This run uses the ASAP7 PDK with modified .lib files. The gates' delay, capacitance and power values were changed, so the results differ from those of the original ASAP7. The other PDK files (.lef, .gds, wire RC) are unchanged.

File: config.mk
export PLATFORM = asap7
export DESIGN_NAME = feature_reduce_tree
export DESIGN_NICKNAME = d
export VERILOG_FILES = /design/src/rtl/feature_reduce_tree.sv
export SDC_FILE = /design/constraint.sdc
export NUM_CORES = 1
export LEC_CHECK = 0
export BC_NLDM_LIB_FILES = /design/modified/asap7sc7p5t_AO_RVT_FF_nldm_211120.lib /design/modified/asap7sc7p5t_INVBUF_RVT_FF_nldm_220122.lib /design/modified/asap7sc7p5t_OA_RVT_FF_nldm_211120.lib /design/modified/asap7sc7p5t_SIMPLE_RVT_FF_nldm_211120.lib /design/modified/asap7sc7p5t_SEQ_RVT_FF_nldm_220123.lib
export BUFFER_PORTS_ARGS = -buffer_cell BUFx2_ASAP7_75t_R
export CORE_ASPECT_RATIO = 1.4
export CORE_MARGIN = 1.2
export CORE_UTILIZATION = 46
export CORNER = BC
export DETAILED_ROUTE_END_ITERATION = 10
export PLACE_DENSITY_LB_ADDON = 0.25
export SETUP_SLACK_MARGIN = 2.0
export SYNTH_ARGS = -nofsm -noshare
export SYNTH_HDL_FRONTEND = slang
export SYNTH_SLANG_ARGS = --single-unit
File: constraint.sdc
# times in ps, capacitances in fF
create_clock -name clk -period 640 [get_ports clk]
set_clock_uncertainty 10 [all_clocks]
set_input_delay 96 -clock clk [delete_from_list [all_inputs] [get_ports clk]]
set_output_delay 96 -clock clk [all_outputs]
set_load 1 [all_outputs]
File: src/rtl/feature_reduce_tree.sv
// Pipelined signed add/subtract reduction of NUM_FEATURES features to one, with a global stall.
// Optional output saturation is built when FEATURE_REDUCE_SAT_EN is defined; otherwise the sum wraps.
module feature_reduce_tree #(
  parameter int unsigned                FEATURE_WIDTH = 16,
  parameter int unsigned                NUM_FEATURES  = 6,
  parameter logic [NUM_FEATURES-1:0]    SIGN_MASK     = 6'b000011
) (
  input  logic                            clk,
  input  logic                            rst_n,
  input  logic                            in_valid,
  output logic                            in_ready,
  input  logic signed [FEATURE_WIDTH-1:0] features_in [0:NUM_FEATURES-1],
  output logic                            out_valid,
  input  logic                            out_ready,
  output logic signed [FEATURE_WIDTH-1:0] feature_out,
  output logic                            sat_hit
);

  localparam int unsigned LEVELS = $clog2(NUM_FEATURES);
  localparam int unsigned ACC_W  = FEATURE_WIDTH + LEVELS + 1;

  typedef logic signed [ACC_W-1:0] acc_t;

  // Number of live partial sums held at tree level l.
  function automatic int unsigned lvl_cnt(input int unsigned l);
    return (NUM_FEATURES + (32'd1 << l) - 32'd1) >> l;
  endfunction

  acc_t                            st_q [0:LEVELS-1][0:NUM_FEATURES-1];
  acc_t                            st_d [0:LEVELS-1][0:NUM_FEATURES-1];
  logic [LEVELS-1:0]               vld_q, vld_d;
  logic                            out_valid_q, out_valid_d;
  logic signed [FEATURE_WIDTH-1:0] feature_out_q, feature_out_d;
  logic                            sat_hit_d;
  acc_t                            sum;
  logic                            en;

  always_comb en = !(out_valid_q && !out_ready);

  always_comb begin
    acc_t ext;
    ext = '0;
    for (int unsigned l = 0; l < LEVELS; l++) begin
      for (int unsigned i = 0; i < NUM_FEATURES; i++) begin
        st_d[l][i] = '0;
      end
    end

    for (int unsigned i = 0; i < NUM_FEATURES; i++) begin
      ext        = {{(ACC_W-FEATURE_WIDTH){features_in[i][FEATURE_WIDTH-1]}}, features_in[i]};
      st_d[0][i] = SIGN_MASK[i] ? -ext : ext;
    end

    // Element j folds into slot j/2, so an unpaired last element passes through unchanged.
    for (int unsigned l = 1; l < LEVELS; l++) begin
      for (int unsigned j = 0; j < NUM_FEATURES; j++) begin
        if (j < lvl_cnt(l - 1)) begin
          st_d[l][j >> 1] = st_d[l][j >> 1] + st_q[l-1][j];
        end
      end
    end

    sum = '0;
    for (int unsigned j = 0; j < NUM_FEATURES; j++) begin
      if (j < lvl_cnt(LEVELS - 1)) begin
        sum = sum + st_q[LEVELS-1][j];
      end
    end

    vld_d[0] = in_valid;
    for (int unsigned l = 1; l < LEVELS; l++) begin
      vld_d[l] = vld_q[l-1];
    end
    out_valid_d = vld_q[LEVELS-1];

    sat_hit_d = 1'b0;
`ifdef FEATURE_REDUCE_SAT_EN
    if (sum > acc_t'({1'b0, {(FEATURE_WIDTH-1){1'b1}}})) begin
      feature_out_d = {1'b0, {(FEATURE_WIDTH-1){1'b1}}};
      sat_hit_d     = 1'b1;
    end else if (sum < -acc_t'({1'b1, {(FEATURE_WIDTH-1){1'b0}}})) begin
      feature_out_d = {1'b1, {(FEATURE_WIDTH-1){1'b0}}};
      sat_hit_d     = 1'b1;
    end else begin
      feature_out_d = sum[FEATURE_WIDTH-1:0];
    end
`else
    feature_out_d = sum[FEATURE_WIDTH-1:0];
`endif
  end

  always_ff @(posedge clk) begin
    if (en) begin
      st_q <= st_d;
    end
  end

  always_ff @(posedge clk or negedge rst_n) begin
    if (!rst_n) begin
      vld_q         <= '0;
      out_valid_q   <= 1'b0;
      feature_out_q <= '0;
    end else if (en) begin
      vld_q         <= vld_d;
      out_valid_q   <= out_valid_d;
      feature_out_q <= feature_out_d;
    end
  end

`ifdef FEATURE_REDUCE_SAT_EN
  logic sat_hit_q;

  always_ff @(posedge clk or negedge rst_n) begin
    if (!rst_n) begin
      sat_hit_q <= 1'b0;
    end else if (en) begin
      sat_hit_q <= sat_hit_d;
    end
  end

  assign sat_hit = sat_hit_q;
`else
  assign sat_hit = 1'b0;
`endif

  assign in_ready    = en;
  assign out_valid   = out_valid_q;
  assign feature_out = feature_out_q;

endmodule

File: asap7_excerpts/config.mk
# From asap7/config.mk (excerpt)
# The design's config.mk overrides what is set with ?=.
export DONT_USE_CELLS          = *x1p*_ASAP7* *xp*_ASAP7*
export DONT_USE_CELLS          += SDF* ICG*
export MIN_ROUTING_LAYER       ?= M2
export MIN_CLK_ROUTING_LAYER   ?= M4
export MAX_ROUTING_LAYER       ?= M7
File: asap7_excerpts/tech.lef
# From asap7/lef/asap7_tech_1x_201209.lef (excerpt)
LAYER M2
  TYPE ROUTING ;
  DIRECTION HORIZONTAL ;
  WIDTH 0.018 ;
  PITCH 0.045 0.036 ;
END M2
LAYER M3
  TYPE ROUTING ;
  DIRECTION VERTICAL ;
  PITCH 0.036 ;
  WIDTH 0.018 ;
END M3
LAYER M4
  TYPE ROUTING ;
  DIRECTION HORIZONTAL ;
  PITCH 0.048 ;
  WIDTH 0.024 ;
END M4
LAYER M5
  TYPE ROUTING ;
  DIRECTION VERTICAL ;
  PITCH 0.048 ;
  WIDTH 0.024 ;
END M5
LAYER M6
  TYPE ROUTING ;
  DIRECTION HORIZONTAL ;
  PITCH 0.064 ;
  WIDTH 0.032 ;
END M6
LAYER M7
  TYPE ROUTING ;
  DIRECTION VERTICAL ;
  PITCH 0.064 ;
  WIDTH 0.032 ;
  TYPE ROUTING ;
  DIRECTION VERTICAL ;
END M7
# From asap7/lef/asap7sc7p5t_28_R_1x_220121a.lef (excerpt)
SITE asap7sc7p5t
  CLASS CORE ;
  SIZE 0.054 BY 0.270 ;
END asap7sc7p5t
File: asap7_excerpts/setRC.tcl
# From asap7/setRC.tcl (excerpt)
# Resistance in kohm and capacitance in fF, per um of wire. Final timing uses extracted values instead.
set_layer_rc -layer M2 -resistance 4.62311E-02 -capacitance 1.84542E-01
set_layer_rc -layer M3 -resistance 3.63251E-02 -capacitance 1.53955E-01
set_layer_rc -layer M4 -resistance 2.03083E-02 -capacitance 1.89434E-01
set_layer_rc -layer M5 -resistance 1.93005E-02 -capacitance 1.71593E-01
set_layer_rc -layer M6 -resistance 1.18619E-02 -capacitance 1.76146E-01
set_layer_rc -layer M7 -resistance 1.25311E-02 -capacitance 1.47030E-01
set_wire_rc -signal -resistance 3.23151E-02 -capacitance 1.73323E-01
set_wire_rc -clock -resistance 5.13971E-02 -capacitance 1.44549E-01
File: asap7_excerpts/modified/cells.lib
/* modified .lib: these are not the original PDK's values */
/* An excerpt, not the whole library; the values are the modified ones that the flow read. It holds,
   for a selection of cell families, the type with the most total area after synthesis of run 1.
   Some cells of the worst setup path after synthesis of run 1 are included. Some of that path's
   arcs have their delay table, with only the index points near the path's slews and loads. The
   other tables are samples, cut to their first index points. All files have the units and
   conditions of the first. Everything else is left out. */
/* /design/modified/asap7sc7p5t_AO_RVT_FF_nldm_211120.lib (modified) */
library (asap7sc7p5t_AO_RVT_FF_nldm_211120) {
  delay_model : table_lookup;
  capacitive_load_unit (1,ff);
  leakage_power_unit : "1pW";
  time_unit : "1ps";
  voltage_unit : "1V";
  nom_voltage : 0.77;
  lu_table_template (delay_template_7x7_x1) {
    variable_1 : input_net_transition;
    variable_2 : total_output_net_capacitance;
  }
  power_lut_template (power_template_7x7_x1) {
    variable_1 : input_transition_time;
    variable_2 : total_output_net_capacitance;
  }
  cell (AO21x1_ASAP7_75t_R) {
    area : 0.08748;
    leakage_power () {
      value : 69.7128;
    }
    pin (Y) {
      direction : output;
      function : "(A1 * A2) + (B)";
      internal_power () {
        related_pin : "B";
        when : "(!A1 * !A2)";
        rise_power (power_template_7x7_x1) {
          index_1 ("5, 10, 20");
          index_2 ("0.72, 1.44, 2.88");
          values ( \
            "0.14823, 0.155203, 0.161251", \
            "0.141113, 0.146851, 0.15311", \
            "0.136945, 0.142147, 0.148757" \
          );
        }
      }
    }
    pin (A1) {
      direction : input;
      capacitance : 0.533207;
      rise_capacitance : 0.533207;
      fall_capacitance : 0.525973;
    }
    pin (A2) {
      direction : input;
      capacitance : 0.545389;
      rise_capacitance : 0.545389;
      fall_capacitance : 0.545241;
    }
    pin (B) {
      direction : input;
      capacitance : 0.545638;
      rise_capacitance : 0.539063;
      fall_capacitance : 0.545638;
    }
  }
  cell (AO21x2_ASAP7_75t_R) {
    area : 0.10206;
    pin (Y) {
      direction : output;
      function : "(A1 * A2) + (B)";
      timing () {
        related_pin : "A2";
        timing_sense : positive_unate;
        timing_type : combinational;
        cell_rise (delay_template_7x7_x1) {
          index_1 ("10, 20");
          index_2 ("1.44, 2.88, 5.76");
          values ( \
            "27.8472, 32.0366, 39.3931", \
            "32.2189, 36.4528, 43.7758" \
          );
        }
      }
    }
    pin (A1) {
      direction : input;
      capacitance : 0.532886;
      rise_capacitance : 0.532886;
      fall_capacitance : 0.5271;
    }
    pin (A2) {
      direction : input;
      capacitance : 0.54658;
      rise_capacitance : 0.546515;
      fall_capacitance : 0.54658;
    }
    pin (B) {
      direction : input;
      capacitance : 0.546797;
      rise_capacitance : 0.54061;
      fall_capacitance : 0.546797;
    }
  }
}
/* /design/modified/asap7sc7p5t_INVBUF_RVT_FF_nldm_220122.lib (modified) */
library (asap7sc7p5t_INVBUF_RVT_FF_nldm_211120) {
  lu_table_template (delay_template_7x7_x1) {
    variable_1 : input_net_transition;
    variable_2 : total_output_net_capacitance;
  }
  cell (BUFx2_ASAP7_75t_R) {
    area : 0.0729;
    leakage_power () {
      value : 95.6765;
    }
    pin (Y) {
      direction : output;
      function : "A";
      timing () {
        related_pin : "A";
        timing_sense : positive_unate;
        timing_type : combinational;
        cell_rise (delay_template_7x7_x1) {
          index_1 ("5, 10, 20");
          index_2 ("1.44, 2.88, 5.76");
          values ( \
            "16.6829, 19.6895, 25.021", \
            "18.6875, 21.6865, 27.0211", \
            "22.24, 25.2203, 30.5414" \
          );
        }
      }
    }
    pin (A) {
      direction : input;
      capacitance : 0.657828;
      rise_capacitance : 0.657828;
      fall_capacitance : 0.657445;
    }
  }
  cell (INVx1_ASAP7_75t_R) {
    area : 0.04374;
    leakage_power () {
      value : 36.5301;
    }
    pin (Y) {
      direction : output;
      function : "!A";
      timing () {
        related_pin : "A";
        timing_sense : negative_unate;
        timing_type : combinational;
        cell_rise (delay_template_7x7_x1) {
          index_1 ("5, 10");
          index_2 ("0.72, 1.44, 2.88");
          values ( \
            "5.09658, 7.03448, 10.8292", \
            "6.54694, 8.68469, 12.4623" \
          );
        }
      }
    }
    pin (A) {
      direction : input;
      capacitance : 0.663205;
      rise_capacitance : 0.663168;
      fall_capacitance : 0.663205;
    }
  }
}
/* /design/modified/asap7sc7p5t_OA_RVT_FF_nldm_211120.lib (modified) */
library (asap7sc7p5t_OA_RVT_FF_nldm_211120) {
  lu_table_template (delay_template_7x7_x1) {
    variable_1 : input_net_transition;
    variable_2 : total_output_net_capacitance;
  }
  cell (OA21x2_ASAP7_75t_R) {
    area : 0.10206;
    leakage_power () {
      value : 183.509;
    }
    pin (Y) {
      direction : output;
      function : "(A1 * B) + (A2 * B)";
      timing () {
        related_pin : "A1";
        timing_sense : positive_unate;
        timing_type : combinational;
        cell_rise (delay_template_7x7_x1) {
          index_1 ("5, 10, 20");
          index_2 ("1.44, 2.88");
          values ( \
            "22.0921, 25.6666", \
            "24.1564, 27.7318", \
            "28.1142, 31.6527" \
          );
        }
      }
    }
    pin (A1) {
      direction : input;
      capacitance : 0.766763;
      rise_capacitance : 0.756549;
      fall_capacitance : 0.766763;
    }
    pin (A2) {
      direction : input;
      capacitance : 0.804128;
      rise_capacitance : 0.804128;
      fall_capacitance : 0.804042;
    }
    pin (B) {
      direction : input;
      capacitance : 0.789038;
      rise_capacitance : 0.789038;
      fall_capacitance : 0.780272;
    }
  }
}
/* /design/modified/asap7sc7p5t_SIMPLE_RVT_FF_nldm_211120.lib (modified) */
library (asap7sc7p5t_SIMPLE_RVT_FF_nldm_250407) {
  lu_table_template (delay_template_7x7) {
    variable_1 : input_net_transition;
    variable_2 : total_output_net_capacitance;
  }
  power_lut_template (power_template_7x7) {
    variable_1 : input_transition_time;
    variable_2 : total_output_net_capacitance;
  }
  cell (AND2x2_ASAP7_75t_R) {
    area : 0.08748;
    cell_leakage_power : 111.495;
    leakage_power () {
      value : 111.495;
    }
    pin (Y) {
      direction : output;
      function : "(A * B)";
      timing () {
        related_pin : "A";
        timing_sense : positive_unate;
        timing_type : combinational;
        cell_rise (delay_template_7x7) {
          index_1 ("5, 10");
          index_2 ("1.44, 2.88");
          values ( \
            "17.5918, 20.604", \
            "18.766, 21.7753" \
          );
        }
      }
    }
    pin (A) {
      direction : input;
      capacitance : 0.689943;
      rise_capacitance : 0.689943;
      fall_capacitance : 0.676168;
    }
    pin (B) {
      direction : input;
      capacitance : 0.703953;
      rise_capacitance : 0.70289;
      fall_capacitance : 0.703953;
    }
  }
  cell (MAJx2_ASAP7_75t_R) {
    area : 0.13122;
    cell_leakage_power : 135.031;
    leakage_power () {
      value : 135.031;
    }
    pin (Y) {
      direction : output;
      function : "(A * B) + (A * C) + (B * C)";
      timing () {
        related_pin : "A";
        timing_sense : positive_unate;
        timing_type : combinational;
        cell_rise (delay_template_7x7) {
          index_1 ("5, 10");
          index_2 ("1.44, 2.88");
          values ( \
            "22.4394, 25.911", \
            "24.3896, 27.8559" \
          );
        }
      }
    }
    pin (A) {
      direction : input;
      capacitance : 0.759102;
      rise_capacitance : 0.759102;
      fall_capacitance : 0.75875;
    }
    pin (B) {
      direction : input;
      capacitance : 1.4383;
      rise_capacitance : 1.4256;
      fall_capacitance : 1.4383;
    }
    pin (C) {
      direction : input;
      capacitance : 1.23862;
      rise_capacitance : 1.23569;
      fall_capacitance : 1.23862;
    }
  }
  cell (NAND2x1_ASAP7_75t_R) {
    area : 0.08748;
    cell_leakage_power : 79.5949;
    leakage_power () {
      value : 79.5949;
    }
    pin (Y) {
      direction : output;
      function : "(!A) + (!B)";
      timing () {
        related_pin : "A";
        timing_sense : negative_unate;
        timing_type : combinational;
        cell_rise (delay_template_7x7) {
          index_1 ("5, 10");
          index_2 ("0.72, 1.44");
          values ( \
            "7.36719, 9.26934", \
            "8.92428, 10.8378" \
          );
        }
      }
    }
    pin (A) {
      direction : input;
      capacitance : 1.15451;
      rise_capacitance : 1.15451;
      fall_capacitance : 1.11848;
    }
    pin (B) {
      direction : input;
      capacitance : 1.15619;
      rise_capacitance : 1.15447;
      fall_capacitance : 1.15619;
    }
  }
  cell (NOR2x1_ASAP7_75t_R) {
    area : 0.08748;
    cell_leakage_power : 41.7443;
    leakage_power () {
      value : 41.7443;
    }
    pin (Y) {
      direction : output;
      function : "(!A * !B)";
      timing () {
        related_pin : "A";
        timing_sense : negative_unate;
        timing_type : combinational;
        cell_rise (delay_template_7x7) {
          index_1 ("5, 10");
          index_2 ("0.72, 1.44");
          values ( \
            "6.86443, 8.7756", \
            "8.09743, 10.0696" \
          );
        }
      }
    }
    pin (A) {
      direction : input;
      capacitance : 1.11123;
      rise_capacitance : 1.07381;
      fall_capacitance : 1.11123;
    }
    pin (B) {
      direction : input;
      capacitance : 1.12627;
      rise_capacitance : 1.12627;
      fall_capacitance : 1.12427;
    }
  }
  cell (OR2x2_ASAP7_75t_R) {
    area : 0.08748;
    cell_leakage_power : 100.391;
    leakage_power () {
      value : 100.391;
    }
    pin (Y) {
      direction : output;
      function : "(A) + (B)";
    }
    pin (A) {
      direction : input;
      capacitance : 0.585601;
      rise_capacitance : 0.572741;
      fall_capacitance : 0.585601;
    }
    pin (B) {
      direction : input;
      capacitance : 0.583483;
      rise_capacitance : 0.583483;
      fall_capacitance : 0.5829;
    }
  }
  cell (OR4x1_ASAP7_75t_R) {
    area : 0.10206;
    pin (Y) {
      direction : output;
      function : "(A) + (B) + (C) + (D)";
      timing () {
        related_pin : "D";
        timing_sense : positive_unate;
        timing_type : combinational;
        cell_fall (delay_template_7x7) {
          index_1 ("10, 20, 40");
          index_2 ("0.72, 1.44");
          values ( \
            "29.1624, 32.3543", \
            "30.8342, 34.0349", \
            "33.4723, 36.7409" \
          );
        }
      }
    }
    pin (A) {
      direction : input;
      capacitance : 0.670069;
      rise_capacitance : 0.670069;
      fall_capacitance : 0.668488;
    }
    pin (B) {
      direction : input;
      capacitance : 0.625918;
      rise_capacitance : 0.614187;
      fall_capacitance : 0.625918;
    }
    pin (C) {
      direction : input;
      capacitance : 0.624581;
      rise_capacitance : 0.611659;
      fall_capacitance : 0.624581;
    }
    pin (D) {
      direction : input;
      capacitance : 0.643052;
      rise_capacitance : 0.629003;
      fall_capacitance : 0.643052;
    }
  }
  cell (OR4x2_ASAP7_75t_R) {
    area : 0.11664;
    pin (Y) {
      direction : output;
      function : "(A) + (B) + (C) + (D)";
      timing () {
        related_pin : "D";
        timing_sense : positive_unate;
        timing_type : combinational;
        cell_fall (delay_template_7x7) {
          index_1 ("20, 40, 80");
          index_2 ("2.88, 5.76");
          values ( \
            "41.2411, 47.0618", \
            "44.1638, 49.9902", \
            "48.5381, 54.5444" \
          );
        }
      }
    }
    pin (A) {
      direction : input;
      capacitance : 0.670092;
      rise_capacitance : 0.670092;
      fall_capacitance : 0.668921;
    }
    pin (B) {
      direction : input;
      capacitance : 0.626249;
      rise_capacitance : 0.614318;
      fall_capacitance : 0.626249;
    }
    pin (C) {
      direction : input;
      capacitance : 0.623917;
      rise_capacitance : 0.611477;
      fall_capacitance : 0.623917;
    }
    pin (D) {
      direction : input;
      capacitance : 0.642309;
      rise_capacitance : 0.628333;
      fall_capacitance : 0.642309;
    }
  }
  cell (OR5x2_ASAP7_75t_R) {
    area : 0.13122;
    pin (Y) {
      direction : output;
      function : "(A) + (B) + (C) + (D) + (E)";
      timing () {
        related_pin : "E";
        timing_sense : positive_unate;
        timing_type : combinational;
        cell_fall (delay_template_7x7) {
          index_1 ("5, 10, 20, 40");
          index_2 ("2.88, 5.76");
          values ( \
            "46.9977, 53.3514", \
            "47.9652, 54.3139", \
            "49.5612, 55.9165", \
            "52.2743, 58.6314" \
          );
        }
      }
    }
    pin (A) {
      direction : input;
      capacitance : 0.578608;
      rise_capacitance : 0.578608;
      fall_capacitance : 0.577077;
    }
    pin (B) {
      direction : input;
      capacitance : 0.532994;
      rise_capacitance : 0.5214;
      fall_capacitance : 0.532994;
    }
    pin (C) {
      direction : input;
      capacitance : 0.530965;
      rise_capacitance : 0.518666;
      fall_capacitance : 0.530965;
    }
    pin (D) {
      direction : input;
      capacitance : 0.530839;
      rise_capacitance : 0.517775;
      fall_capacitance : 0.530839;
    }
    pin (E) {
      direction : input;
      capacitance : 0.573651;
      rise_capacitance : 0.559837;
      fall_capacitance : 0.573651;
    }
  }
  cell (TIEHIx1_ASAP7_75t_R) {
    area : 0.04374;
    cell_leakage_power : 0.795658;
    leakage_power () {
      value : 0.795658;
    }
    pin (H) {
      direction : output;
      function : "1";
    }
  }
  cell (XOR2x2_ASAP7_75t_R) {
    area : 0.16038;
    cell_leakage_power : 181.378;
    leakage_power () {
      value : 181.378;
    }
    pin (Y) {
      direction : output;
      function : "(A * !B) + (!A * B)";
      timing () {
        related_pin : "B";
        timing_sense : non_unate;
        timing_type : combinational;
        cell_rise (delay_template_7x7) {
          index_1 ("10, 20");
          index_2 ("1.44, 2.88");
          values ( \
            "44.1823, 48.751", \
            "49.333, 53.8977" \
          );
        }
      }
      internal_power () {
        related_pin : "B";
        rise_power (power_template_7x7) {
          index_1 ("5, 10, 20");
          index_2 ("1.44, 2.88, 5.76");
          values ( \
            "1.3127, 1.32641, 1.34903", \
            "1.30027, 1.31675, 1.33465", \
            "1.29323, 1.30869, 1.32874" \
          );
        }
      }
    }
    pin (A) {
      direction : input;
      capacitance : 0.955993;
      rise_capacitance : 0.88197;
      fall_capacitance : 0.955993;
    }
    pin (B) {
      direction : input;
      capacitance : 1.03847;
      rise_capacitance : 1.03847;
      fall_capacitance : 1.03219;
    }
  }
}
/* /design/modified/asap7sc7p5t_SEQ_RVT_FF_nldm_220123.lib (modified) */
library (asap7sc7p5t_SEQ_RVT_FF_nldm_220123) {
  lu_table_template (delay_template_7x7) {
    variable_1 : input_net_transition;
    variable_2 : total_output_net_capacitance;
  }
  power_lut_template (passive_power_template_7x1) {
    variable_1 : input_transition_time;
  }
  cell (DFFHQNx1_ASAP7_75t_R) {
    area : 0.2916;
    leakage_power () {
      value : 120.558;
    }
    pin (QN) {
      direction : output;
      function : "IQN";
      timing () {
        related_pin : "CLK";
        timing_sense : non_unate;
        timing_type : rising_edge;
        cell_rise (delay_template_7x7) {
          index_1 ("5, 10");
          index_2 ("0.72, 1.44");
          values ( \
            "33.0798, 36.3445", \
            "34.6212, 37.8469" \
          );
        }
      }
    }
    pin (CLK) {
      direction : input;
      capacitance : 0.464589;
      rise_capacitance : 0.46053;
      fall_capacitance : 0.464589;
      internal_power () {
        when : "(!D * !QN)";
        fall_power (passive_power_template_7x1) {
          index_1 ("5, 10");
          values ( \
            "1.02921, 1.0209" \
          );
        }
      }
    }
    pin (D) {
      direction : input;
      capacitance : 0.553001;
      rise_capacitance : 0.553001;
      fall_capacitance : 0.551138;
    }
    ff (IQN,IQNN) {
      clocked_on : "CLK";
      next_state : "!D";
    }
  }
}
# results with the modified .lib
# ---- Yosys cells after proc, flatten, opt, wreduce, memory -nomap -nowiden
# Index checks and enable logic that the tools add are counted.
dict set report op_classes {
  addsub 7
  multipliers 0
  div_mod_pow 0
  order_cmp 0
  n_eq_ne 0
  shifts 0
  n_mux 0
  bitwise_logic 0
  n_reduce_logical 3
}
# op count
set ops {}
lappend ops {{16-bit adder} 5}
lappend ops {{16-bit negator} 2}
lappend ops {{1-bit logical NOT} 2}
lappend ops {{1-bit logical AND} 1}
dict set report word_totals {
  ff_bits 196
  latchBits 0
  mem_bits_rw 0
  romBits 0
  input_bits 100
  mem_count 0
}

# ---- Depth between registers and ports, before layout
# Gate-level depths: netlist of run 1.
dict set report logic_depth {
  depth_word 3
  ltp_mapped 8
  mapped_depth_nobuf 8
}

# ---- Least setup slack after synthesis of run 1
# Ideal clock, no wire load.
dict set report synth_path {
  kind {input -> register}
  startpoint {in features_in[84] (netlist name)}
  endpoint {reg st_q[355] (netlist name)}
  arrival_ps 346.1
  required_time_ps 615.0
  setup_slack_ps 269.0
  path_stages 6
  n_path_buf 0
  path_cell_list {OR5x2 > OR4x2 > OR5x2 > OR4x1 > XOR2x2 > AO21x2}
}
dict set report synth_between {
  elab_chain_len 1
}
# element line
set synth_rtl {}
lappend synth_rtl {{from (decl)} 12} ;# input logic signed [FEATURE_WIDTH-1:0] features_in [0:NUM_FEATURES-1],
lappend synth_rtl {{16-bit negator} 51} ;# st_d[0][i] = SIGN_MASK[i] ? -ext : ext;
lappend synth_rtl {{to (signal assigned)} 94} ;# st_q <= st_d;
lappend synth_rtl {{to (decl)} 29} ;# acc_t st_q [0:LEVELS-1][0:NUM_FEATURES-1];
# Every way passes these cells.
# A chain may end at the register's enable or synchronous reset.

# ---- Final worst setup path of run 1
dict set report layout_path {
  startpoint {reg out_valid_q (netlist: out_valid)}
  endpoint {out in_ready}
}
dict set report layout_between {
  elab_chain_len 2
}
# element line
set layout_rtl {}
lappend layout_rtl {{from (decl)} 32} ;# logic out_valid_q, out_valid_d;
lappend layout_rtl {{from (signal assigned)} 105} ;# out_valid_q <= out_valid_d;
lappend layout_rtl {{1-bit logical AND} 38} ;# always_comb en = !(out_valid_q && !out_ready);
lappend layout_rtl {{1-bit logical NOT} 38}
lappend layout_rtl {{to (decl)} 11} ;# output logic in_ready,
# Every way passes these cells.

# ---- The excerpt's cells in the synthesized netlist of run 1
# lib_cell count area_um2
set synth_cell_usage {}
lappend synth_cell_usage {DFFHQNx1 176 51.322}
lappend synth_cell_usage {XOR2x2 94 15.076}
lappend synth_cell_usage {AO21x1 157 13.734}
lappend synth_cell_usage {NOR2x1 131 11.460}
lappend synth_cell_usage {NAND2x1 91 7.961}
lappend synth_cell_usage {AND2x2 87 7.611}
lappend synth_cell_usage {MAJx2 45 5.905}
lappend synth_cell_usage {OA21x2 45 4.593}
lappend synth_cell_usage {OR2x2 44 3.849}
lappend synth_cell_usage {BUFx2 46 3.353}
lappend synth_cell_usage {INVx1 73 3.193}
lappend synth_cell_usage {OR4x1 11 1.123}
lappend synth_cell_usage {OR5x2 4 0.525}
lappend synth_cell_usage {AO21x2 4 0.408}
lappend synth_cell_usage {OR4x2 2 0.233}
lappend synth_cell_usage {TIEHIx1 1 0.044}
lappend synth_cell_usage {{other types (28)} 333 52.226}
lappend synth_cell_usage {total 1344 182.614}

# ---- Slew, load and delay along the worst setup path after synthesis of run 1
# Ideal clock, no wire load.
dict set report synth_launch {
  kind {input -> register}
  port_arrival_ps 96.0
}
# lib_cell arc edge_in_out input_slew_ps fanout load_fF arc_delay_ps
set synth_path_arcs {}
lappend synth_path_arcs {OR5x2 {E -> Y} {fall -> fall} 0.0 5 4.40 49.4}
lappend synth_path_arcs {OR4x2 {D -> Y} {fall -> fall} 24.5 5 4.37 44.9}
lappend synth_path_arcs {OR5x2 {E -> Y} {fall -> fall} 22.0 5 4.83 54.1}
lappend synth_path_arcs {OR4x1 {D -> Y} {fall -> fall} 25.8 1 1.03 33.0}
lappend synth_path_arcs {XOR2x2 {B -> Y} {fall -> rise} 12.9 1 0.55 42.9}
lappend synth_path_arcs {AO21x2 {A2 -> Y} {rise -> rise} 11.2 1 0.55 25.8}
dict set report synth_capture {
  arrival_ps 346.1
  required_time_ps 615.0
  setup_slack_ps 269.0
}

# results with the modified .lib
==> results of run 1 <==
-- worst paths after layout --
kind	start	end	slack (ps)
max reg2reg	out_valid$_DFFE_PN0N_	st_q[307]$_DFFE_PN_	293
min reg2reg	vld_q[2]$_DFFE_PN0N_	out_valid$_DFFE_PN0N_	26
max in group asynchronous	rst_n	feature_out[15]$_DFFE_PN0N_	575
min	features_in[58]	st_q[310]$_DFFE_PN_	12
max	out_valid$_DFFE_PN0N_	in_ready	259
min in group asynchronous	rst_n	vld_q[0]$_DFFE_PN0N_	14
-- sequential cells by signal, indices dropped and copies added, names as in the netlist --
register and flops:
st_q 176, feature_out 16, vld_q 3, out_valid 1
-- metal layers --
| layer | vias to the layer above | routed length [microns] | GRT usage |
|---|---|---|---|
| M1 | 4812 | - | - |
| M2 | 6251 | 1320 | 0.176 |
| M3 | 324 | 1590 | 0.160 |
| M4 | 67 | 152 | 0.0196 |
| M5 | 0 | 80 | 0.0201 |
| M6 | 0 | 0 | 0 |
| M7 | - | 0 | 0 |
-- cell type report --
type,count,area share
clock buffer,20,0.0308
clock inverter,12,0.0111
inverter,73,0.0159
multi-input combinational,1025,0.575
sequential,196,0.290
tap,172,0.0247
tie,21,0.00452
timing repair buffer,125,0.0477
-- worst max-delay path: stages, from the launching register on --
cell         delay (ps)
DFFASRHQNx1          70
NOR2x2               23
INVx3                38
BUFx2                36
-- cells in the final DEF, fill, tap and decap left out, types with 9 or more instances in the layout --
cell type,count
AND2x2,87
AND3x1,23
AND4x1,26
AO211x2,14
AO21x1,157
AO221x1,10
AO31x2,14
AOI21x1,18
BUFx16f,20
BUFx2,117
DFFASRHQNx1,20
DFFHQNx1,176
INVx1,72
MAJx2,45
NAND2x1,91
NAND3x1,9
NOR2x1,130
OA211x2,12
OA21x2,45
OAI21x1,28
OR2x2,44
OR3x1,28
OR4x1,11
TIEHIx1,20
XNOR2x2,70
XOR2x2,94
-- stage by stage --
stage	instances	setup slack, ps
floorplan	1363	269
global placement	1611	242
detailed placement	1611	237
CTS	1643	206
global route	1644	247
finish	1644	259
-- power groups by stage --
stage | Clock, mW | Sequential [mW] | Combinational [mW]
2_1_floorplan | 0 | 1.40 | 1.96
4_1_cts | 0.641 | 1.42 | 2.14
3_5_place_dp | 0 | 1.45 | 2.13
6_report | 0.642 | 1.42 | 2.13
3_3_place_gp | 0 | 1.45 | 2.12
5_1_grt | 0.664 | 1.44 | 2.22
-- logic make-up (layout without fill, tap and decap cells) --
kind of cell	after synthesis	after routing	synth area share
AOI/OAI and AO/OA	345	345	0.225
xor gates and xnor gates	164	164	0.144
adders and majority gates	50	50	0.0379
buffers and inverters	121	230	0.0368
DFF	196	196	0.323
other	2	21	0.000479
and+or+nand+nor	466	466	0.233
==> metrics, run 1 <==
Pwr Total ~4.2 mW; CTS Hold Buffers Added 0; die area around 500 sq um; CP Launch Type flop; vias post-DR around 11k; CTS resizes 0; critical path type flop to output pin; Final Hold Vio Count 0; multi-input logic area ~120 sq um; clock share of power 0.153; GRT overflow 0; Port Buffers between 100 and 150; Post-CTS Setup Inserts 0; vias per cell 6.97; Fin Hold WS roughly 12 ps; core area between 300 and 400 sq um; combinational share of power 0.508; Reg2Reg Depth 5; VDD IR max roughly 5000 uV; Layout Nets about 1.6k; global-route wire length before repair 5110 microns; fill count between 2k and 2.5k; total internal power ~2.8 mW; clk sinks slightly below 200; worst skew pair latency approximately 100 ps; total negative setup slack 0 ps; pin count of the biggest net entering global routing roughly 110; clock period minus worst slack about 380 ps; drt first pass iters 3; # setup viols final 0; Cells after Synth between 1k and 1.5k; top post-synthesis cells by count DFFHQNx1, AO21x1, NOR2x1, XOR2x2, NAND2x1; Boundary Pins between 100 and 150; fmax approximately 2.6 GHz; pwr/cell area 20600 nW/um^2; cell taking the most area after synthesis DFFHQNx1; Max Slew Vio Count 0; synth top area cells DFFHQNx1, XOR2x2, AO21x1; Longest Clk Path Bufs 2; worst hold path type input port to flop; Distinct cells, synth 44; Slew @ Worst Pin 205 ps; Post-Route Utilization 0.521; Die Y-Extent between 20 and 30 microns; Antenna Cells 0; fraction of layout cells with a size suffix above 1 0.425; top-count cell post-synth DFFHQNx1; MaxCap Viol Count 0; Max Fanout on Critical Path 36; Total GRT Usage 0.0774; Synth top area share 0.281; Post-Layout Inst Area 203 sq um; Critical Path Sink Type output pin; Die W approximately 19 microns; Mapped Avg Cell Area ~0.14 sq um; ANT nets after route 0; CTS buffer count 17; placed inst area 194 sq um; P&R area growth vs syn 11.3%; sequential power share 0.339; Sw Ratio 0.328; wire length per cell between 1.5 and 2 microns; Min-Delay Path Depth 2; status finished, final reports clean; # rows 86; CTS tree built; Reg area just under 60 sq um; number of synthesis warnings 1; register area share after synthesis 0.323; Psw 1.37 mW; Synth async-reset ratio 0.102; Starting Density 0.468; DR iter-0 viols 194; fin crit share 0.595; Max-Slew Margin vs Limit 0.358; Netlist Area Pre-Place around 180 sq um; CTS clk-pin slew, worst paths 19 ps; dpl hpwl around 2400 microns; RSZ-0062 raised after global routing false; clock root buffer master BUFx8; H-tree depth 4; leakage power figure approximately 130 nW; number of synthesized register bits approximately 200; Synth Flop Type DFFHQNx1; number of global-route vias before repair ~11k; drt total wl 3140 microns; required time of the critical path roughly 530 ps; GPL Wtd Cong approximately 0.55; DRC viols 0; crit path DAT roughly 270 ps
No activity file was read; power rests on OpenSTA's default activity.
==> run 2, diff against run 1 <==
- clock period: 640 -> 330 ps (I/O delays scaled with it)
# results with the modified .lib
==> run 2 against run 1 <==
  * Worst hold slack got worse by 8.8 ps
  * Via count increased by 6.0%
  * Critical path depth grew 5
  * Clock power rose by 98%
  * First-iteration DRC count grew 11%
  * Sequential cell count did not move
  * Cell area increased by 6.8%
==> metrics, run 2 (synthesized netlist as in run 1, its figures left out) <==
commonest non-fill, non-tap cell in the layout BUFx2 (was DFFHQNx1); Fin Hold WS 3.05 ps (was 11.8 ps); # rows 86 (unchanged); Total GRT Usage 0.0808 (was 0.0774); GRT overflow 0 (unchanged); R2R Path End st_q[210]$_DFFE_PN_ (was st_q[307]$_DFFE_PN_); Reg2Reg Setup Slack 5 ps (was 293 ps); crit-path max cell delay 52 ps (was 70 ps); clock root buffer master BUFx8 (unchanged); Min-Delay Path Depth 4 (was 2); Starting Density 0.468 (unchanged); Port Buffers 117 (unchanged); dpl hpwl 2510 microns (was 2430 microns); worst r2r src st_q[281]$_DFFE_PN_ (was out_valid$_DFFE_PN0N_); Die Y-Extent 26.0 microns (unchanged); CP Launch Type flop (unchanged); core area 390 sq um (unchanged); placed inst area 199 sq um (was 194 sq um); leakage power figure 145 nW (was 134 nW); die area 500 sq um (unchanged); drt total wl 3270 microns (was 3140 microns); ANT nets after route 0 (unchanged); Worst Setup SP st_q[281]$_DFFE_PN_ (was out_valid$_DFFE_PN0N_); Antenna Cells 0 (unchanged); wire length per cell 1.79 microns (was 1.91 microns); clk sinks 196 (unchanged); drt first pass iters 4 (was 3); fin crit share 0.985; Pwr Total 8.31 mW (was 4.19 mW); status finished, final reports clean (unchanged); vias per cell 6.65 (was 6.97); # setup viols final 0 (unchanged); VDD IR max 10600 uV (was 5020 uV); Largest register FFs 176 (unchanged); pwr/cell area 38300 nW/um^2 (was 20600 nW/um^2); MaxCap Viol Count 0 (unchanged); fraction of layout cells with a size suffix above 1 0.490 (was 0.425); Longest Clk Path Bufs 2 (unchanged); Max Slew Vio Count 0 (unchanged); worst skew pair latency 90 ps (was 100 ps); crit path DAT 386 ps (was 275 ps); Post-Layout Inst Area 217 sq um (was 203 sq um); worst hold path type input port to flop (unchanged); hold_sp features_in[71] (was features_in[58]); delay-heaviest family, CP compound AO/OA/AOI/OAI gates (was buffers and inverters); commonest cells after routing, fill and taps aside BUFx2, DFFHQNx1, AO21x1 (was DFFHQNx1, AO21x1, NOR2x1); Max Fanout on Critical Path 4 (was 36); vias post-DR 12.1k (was 11.5k); GPL Wtd Cong 0.552 (was 0.547); Layout Nets 1746 (was 1564); DR iter-0 viols 215 (was 194); Critical Path Sink Type flop (was output pin); clock period minus worst slack roughly 320 ps; Post-Route Utilization 0.557 (was 0.521); fill count 2001 (was 2056); fmax 3.08 GHz; pin count of the biggest net entering global routing 65 (was 109); CTS tree built (unchanged); P&R area growth vs syn 18.9% (was 11.3%); global-route wire length before repair 5380 microns (was 5110 microns); WP buf/inv 1 (was 2); Final Hold Vio Count 0 (unchanged); Slew @ Worst Pin 110 ps (was 205 ps); RSZ-0062 raised after global routing true (was false); H-tree depth 4 (unchanged); critical path's slowest cell XOR2x2 (was DFFASRHQNx1); required time of the critical path 391 ps (was 534 ps); number of global-route vias before repair 11.8k (was 10.8k); register bank with the most flops st_q (unchanged); critical path cell sequence INVx1, FAx1, MAJx2, AO21x1, OA22x2, OAI21x1, XOR2x2, AO21x1 (was NOR2x2, INVx3, BUFx2); Reg2Reg Depth 8 (was 5); Hold Path Sink st_q[327]$_DFFE_PN_ (was st_q[310]$_DFFE_PN_); Max-Slew Margin vs Limit 0.656 (was 0.358); DRC viols 0 (unchanged); CTS clk-pin slew, worst paths 18 ps (was 19 ps); CP most frequent cell AO21x1; Boundary Pins 119 (unchanged); Die W 19.2 microns (unchanged); critical path type flop to flop (was flop to output pin); Reg area 58.9 sq um (unchanged); multi-input logic area 117 sq um (unchanged); CTS buffer count 17 (unchanged)
run 2: cell count changes in the layout (fill, tap and decap cells not counted), sizes merged:
cell / before / now
BUF: 145 / 328
CKINVDC: 5 / 1
INV: 80 / 83
run 2: layout make-up:
class | count | share of cell area
clock inverter | 11 | 0.00591
clock buffer | 21 | 0.0309
multi-input combinational | 1025 | 0.539
timing repair buffer | 307 | 0.111
inverter | 73 | 0.0151
sequential | 196 | 0.271
tie | 21 | 0.00423
tap | 172 | 0.0231
run 2: layer usage:
metal  track usage  wire length [microns]
M3           0.173                   1680
M6               0                      0
M2           0.175                   1330
M5          0.0223                     92
M4          0.0208                    164
M7               0                      0
run 2: worst min-delay path, stage by stage:
cell and delay (ps):
BUFx2 15, NAND2x1 6, AND3x1 15, AO21x1 22
run 2: stage by stage:
| step | setup TNS (ps) | setup WS, ps | cells |
|---|---|---|---|
| after floorplan | 0 | 5.48 | 1363 |
| after global placement | -18.6 | -10.6 | 1652 |
| after detailed placement | -23.9 | -11.6 | 1652 |
| after CTS | 0 | 3.17 | 1822 |
| after global routing | -4.48 | -4.48 | 1826 |
| final | 0 | 5.07 | 1826 |
run 2: report_power, final:
part	total, mW	internal, mW	switching (mW)
clock	1.27	0.872	0.394
combinational	4.32	2.52	1.79
sequential	2.73	2.22	0.504
run 2: worst max path at each step:
| stage | end | slack, ps | depth (start not counted) |
|---|---|---|---|
| 2_1_floorplan | st_q[355]$_DFFE_PN_ | 5 | 6 |
| 3_3_place_gp | st_q[355]$_DFFE_PN_ | -11 | 7 |
| 3_5_place_dp | st_q[355]$_DFFE_PN_ | -12 | 7 |
| 4_1_cts | st_q[210]$_DFFE_PN_ | 3 | 8 |
| 5_1_grt | st_q[210]$_DFFE_PN_ | -4 | 8 |
| 6_report | st_q[210]$_DFFE_PN_ | 5 | 8 |
run 2: what timing repair did:
item	4_1_cts	5_1_grt
pin swaps	0	9
hold endpoints to repair	88	0
setup buffers	0	4
resized for setup	1	4
setup endpoints to repair	1	7
hold buffers	138	0
==> run 3, diff against run 2 <==
- GPL_TIMING_DRIVEN: not set -> 0
# results with the modified .lib
==> run 3 against run 2 <==
  * Clock power about the same
  * Sequential share of layout area decreased by 0.30 points
  * Combinational power increased by 3%
  * Critical path depth increased by 1
  * Critical endpoint is now st_q[212]$_DFFE_PN_
  * Utilization increased by 0.68 points
  * Register-to-register slack about the same
  * Sequential power about the same
  * Wire length increased by 19%
  * Largest power group unchanged
  * Clock-buffer cell count unchanged
  * Largest cell class unchanged
  * Highest routed layer unchanged
==> metrics, run 3 (synthesized netlist as in run 1, its figures left out) <==
Slew @ Worst Pin 81.1 ps (was 110 ps); CTS clk-pin slew, worst paths 17 ps (was 18 ps); Starting Density 0.468 (unchanged); status finished, final reports clean (unchanged); crit-path max cell delay 42 ps (was 52 ps); VDD IR max 10400 uV (was 10600 uV); Post-Layout Inst Area 220 sq um (was 217 sq um); Max Fanout on Critical Path 4 (unchanged); total negative setup slack 0 ps (unchanged); wire length per cell 2.08 microns (was 1.79 microns); fraction of layout cells with a size suffix above 1 0.505 (was 0.490); CP Launch Type flop (unchanged); register bank with the most flops st_q (unchanged); DR iter-0 viols 202 (was 215); drt total wl 3880 microns (was 3270 microns); GPL Wtd Cong 0.563 (was 0.552); H-tree depth 4 (unchanged); number of global-route vias before repair 12.1k (was 11.8k); Pwr Total 8.46 mW (was 8.31 mW); Final Hold Vio Count 0 (unchanged); Longest Clk Path Bufs 2 (unchanged); Max Slew Vio Count 0 (unchanged); commonest non-fill, non-tap cell in the layout BUFx2 (unchanged); vias post-DR 12.9k (was 12.1k); global-route wire length before repair 6030 microns (was 5380 microns); Total GRT Usage 0.0951 (was 0.0808); Critical Path Sink Type flop (unchanged); Die W 19.2 microns (unchanged); clk sinks 196 (unchanged); critical path cell sequence INVx2, FAx1, MAJx2, AO21x1, OA22x2, OAI21x1, BUFx3, AND4x1, AO211x2 (was INVx1, FAx1, MAJx2, AO21x1, OA22x2, OAI21x1, XOR2x2, AO21x1); worst skew pair latency 87 ps (was 90 ps); die area 500 sq um (unchanged); crit path DAT 389 ps (was 386 ps); dpl hpwl 2950 microns (was 2510 microns); fmax 3.07 GHz (was 3.08 GHz); P&R area growth vs syn 20.4% (was 18.9%); Fin Hold WS 3.84 ps (was 3.05 ps); CTS buffer count 17 (unchanged); Antenna Cells 0 (unchanged); RSZ-0062 raised after global routing true (unchanged); clock root buffer master BUFx8 (unchanged); CTS tree built (unchanged); clock period minus worst slack 326 ps (was 325 ps); leakage power figure 146 nW (was 145 nW); placed inst area 197 sq um (was 199 sq um); drt first pass iters 4 (unchanged); fin crit share 0.987 (was 0.985); # setup viols final 0 (unchanged); # rows 86 (unchanged); pin count of the biggest net entering global routing 21 (was 65); worst hold path type input port to flop (unchanged); vias per cell 6.92 (was 6.65); Die Y-Extent 26.0 microns (unchanged); ANT nets after route 0 (unchanged); critical path type flop to flop (unchanged); Post-Route Utilization 0.564 (was 0.557); required time of the critical path 393 ps (was 391 ps); Largest register FFs 176 (unchanged); pwr/cell area 38500 nW/um^2 (was 38300 nW/um^2); Layout Nets 1782 (was 1746); DRC viols 0 (unchanged); Boundary Pins 119 (unchanged); core area 390 sq um (unchanged); critical path's slowest cell DFFHQNx1 (was XOR2x2); Max-Slew Margin vs Limit 0.747 (was 0.656); GRT overflow 0 (unchanged); MaxCap Viol Count 0 (unchanged); commonest cells after routing, fill and taps aside BUFx2, DFFHQNx1, AO21x1 (unchanged); Port Buffers 117 (unchanged)
-- run 3: cell types whose count changed in the layout (fill, tap and decap cells not counted), sizes merged --
cell,change
BUF,+36
CKINVDC,+4
INV,-4
-- run 3: timing repair --
action                                 4_1_cts  5_1_grt
resized for setup                           14       14
setup endpoints to repair                  104       11
endpoints found under the hold margin       97        0
pin swaps                                    5       18
setup buffers                               10       21
hold buffers                               149        0
gates cloned                                 0        0
-- run 3: routing by layer --
| metal | vias to the layer above | part of all wire | routed length (microns) | GRT usage |
|---|---|---|---|---|
| M1 | 5247 | - | - | - |
| M2 | 7122 | 0.39 | 1510 | 0.206 |
| M3 | 438 | 0.53 | 2070 | 0.211 |
| M6 | 0 | 0 | 0 | 0 |
| M4 | 75 | 0.055 | 213 | 0.0211 |
| M5 | 0 | 0.023 | 90 | 0.0211 |
| M7 | - | 0 | 0 | 0 |
-- run 3: metrics by stage --
stage / cells / worst slack, ps
CTS: 1842 / 1.56
finish: 1862 / 4.35
floorplan: 1363 / 5.48
detailed placement: 1652 / -97.0
global placement: 1652 / -96.1
global route: 1862 / -1.86
-- run 3: worst paths after layout --
check                      cells past startpoint  slack [ps]                          end                 start
min                                            3           4          st_q[106]$_DFFE_PN_             out_ready
min reg2reg                                    1          23        out_valid$_DFFE_PN0N_  vld_q[2]$_DFFE_PN0N_
max in group asynchronous                      4         267  feature_out[15]$_DFFE_PN0N_                 rst_n
min in group asynchronous                      4          10         vld_q[1]$_DFFE_PN0N_                 rst_n
max reg2reg                                    9           4          st_q[212]$_DFFE_PN_   st_q[301]$_DFFE_PN_
max                                            9           4          st_q[212]$_DFFE_PN_   st_q[301]$_DFFE_PN_
-- run 3: worst max-delay path, delay by kind of cell, from the launching register on --
| family | cells | cell delay (ps) |
|---|---|---|
| compound gates | 4 | 127 |
| fa+ha+maj | 2 | 65 |
| buf+inv | 2 | 39 |
| flops | 1 | 42 |
| simple gates | 1 | 27 |
-- run 3: area by class of cell --
class	instances	area, sq um
tap	172	5.02
timing repair buffer	297	22.2
fill	2025	170
inverter	73	3.30
buffer	46	3.57
multi-input combinational	1025	117
clock buffer	21	6.59
sequential	196	59.0
clock inverter	11	2.19
tie	21	0.919
-- run 3: report_power, final --
part	switching, mW	total [mW]	internal, mW
clock network	0.411	1.27	0.858
registers	0.518	2.75	2.23
logic	1.86	4.44	2.58
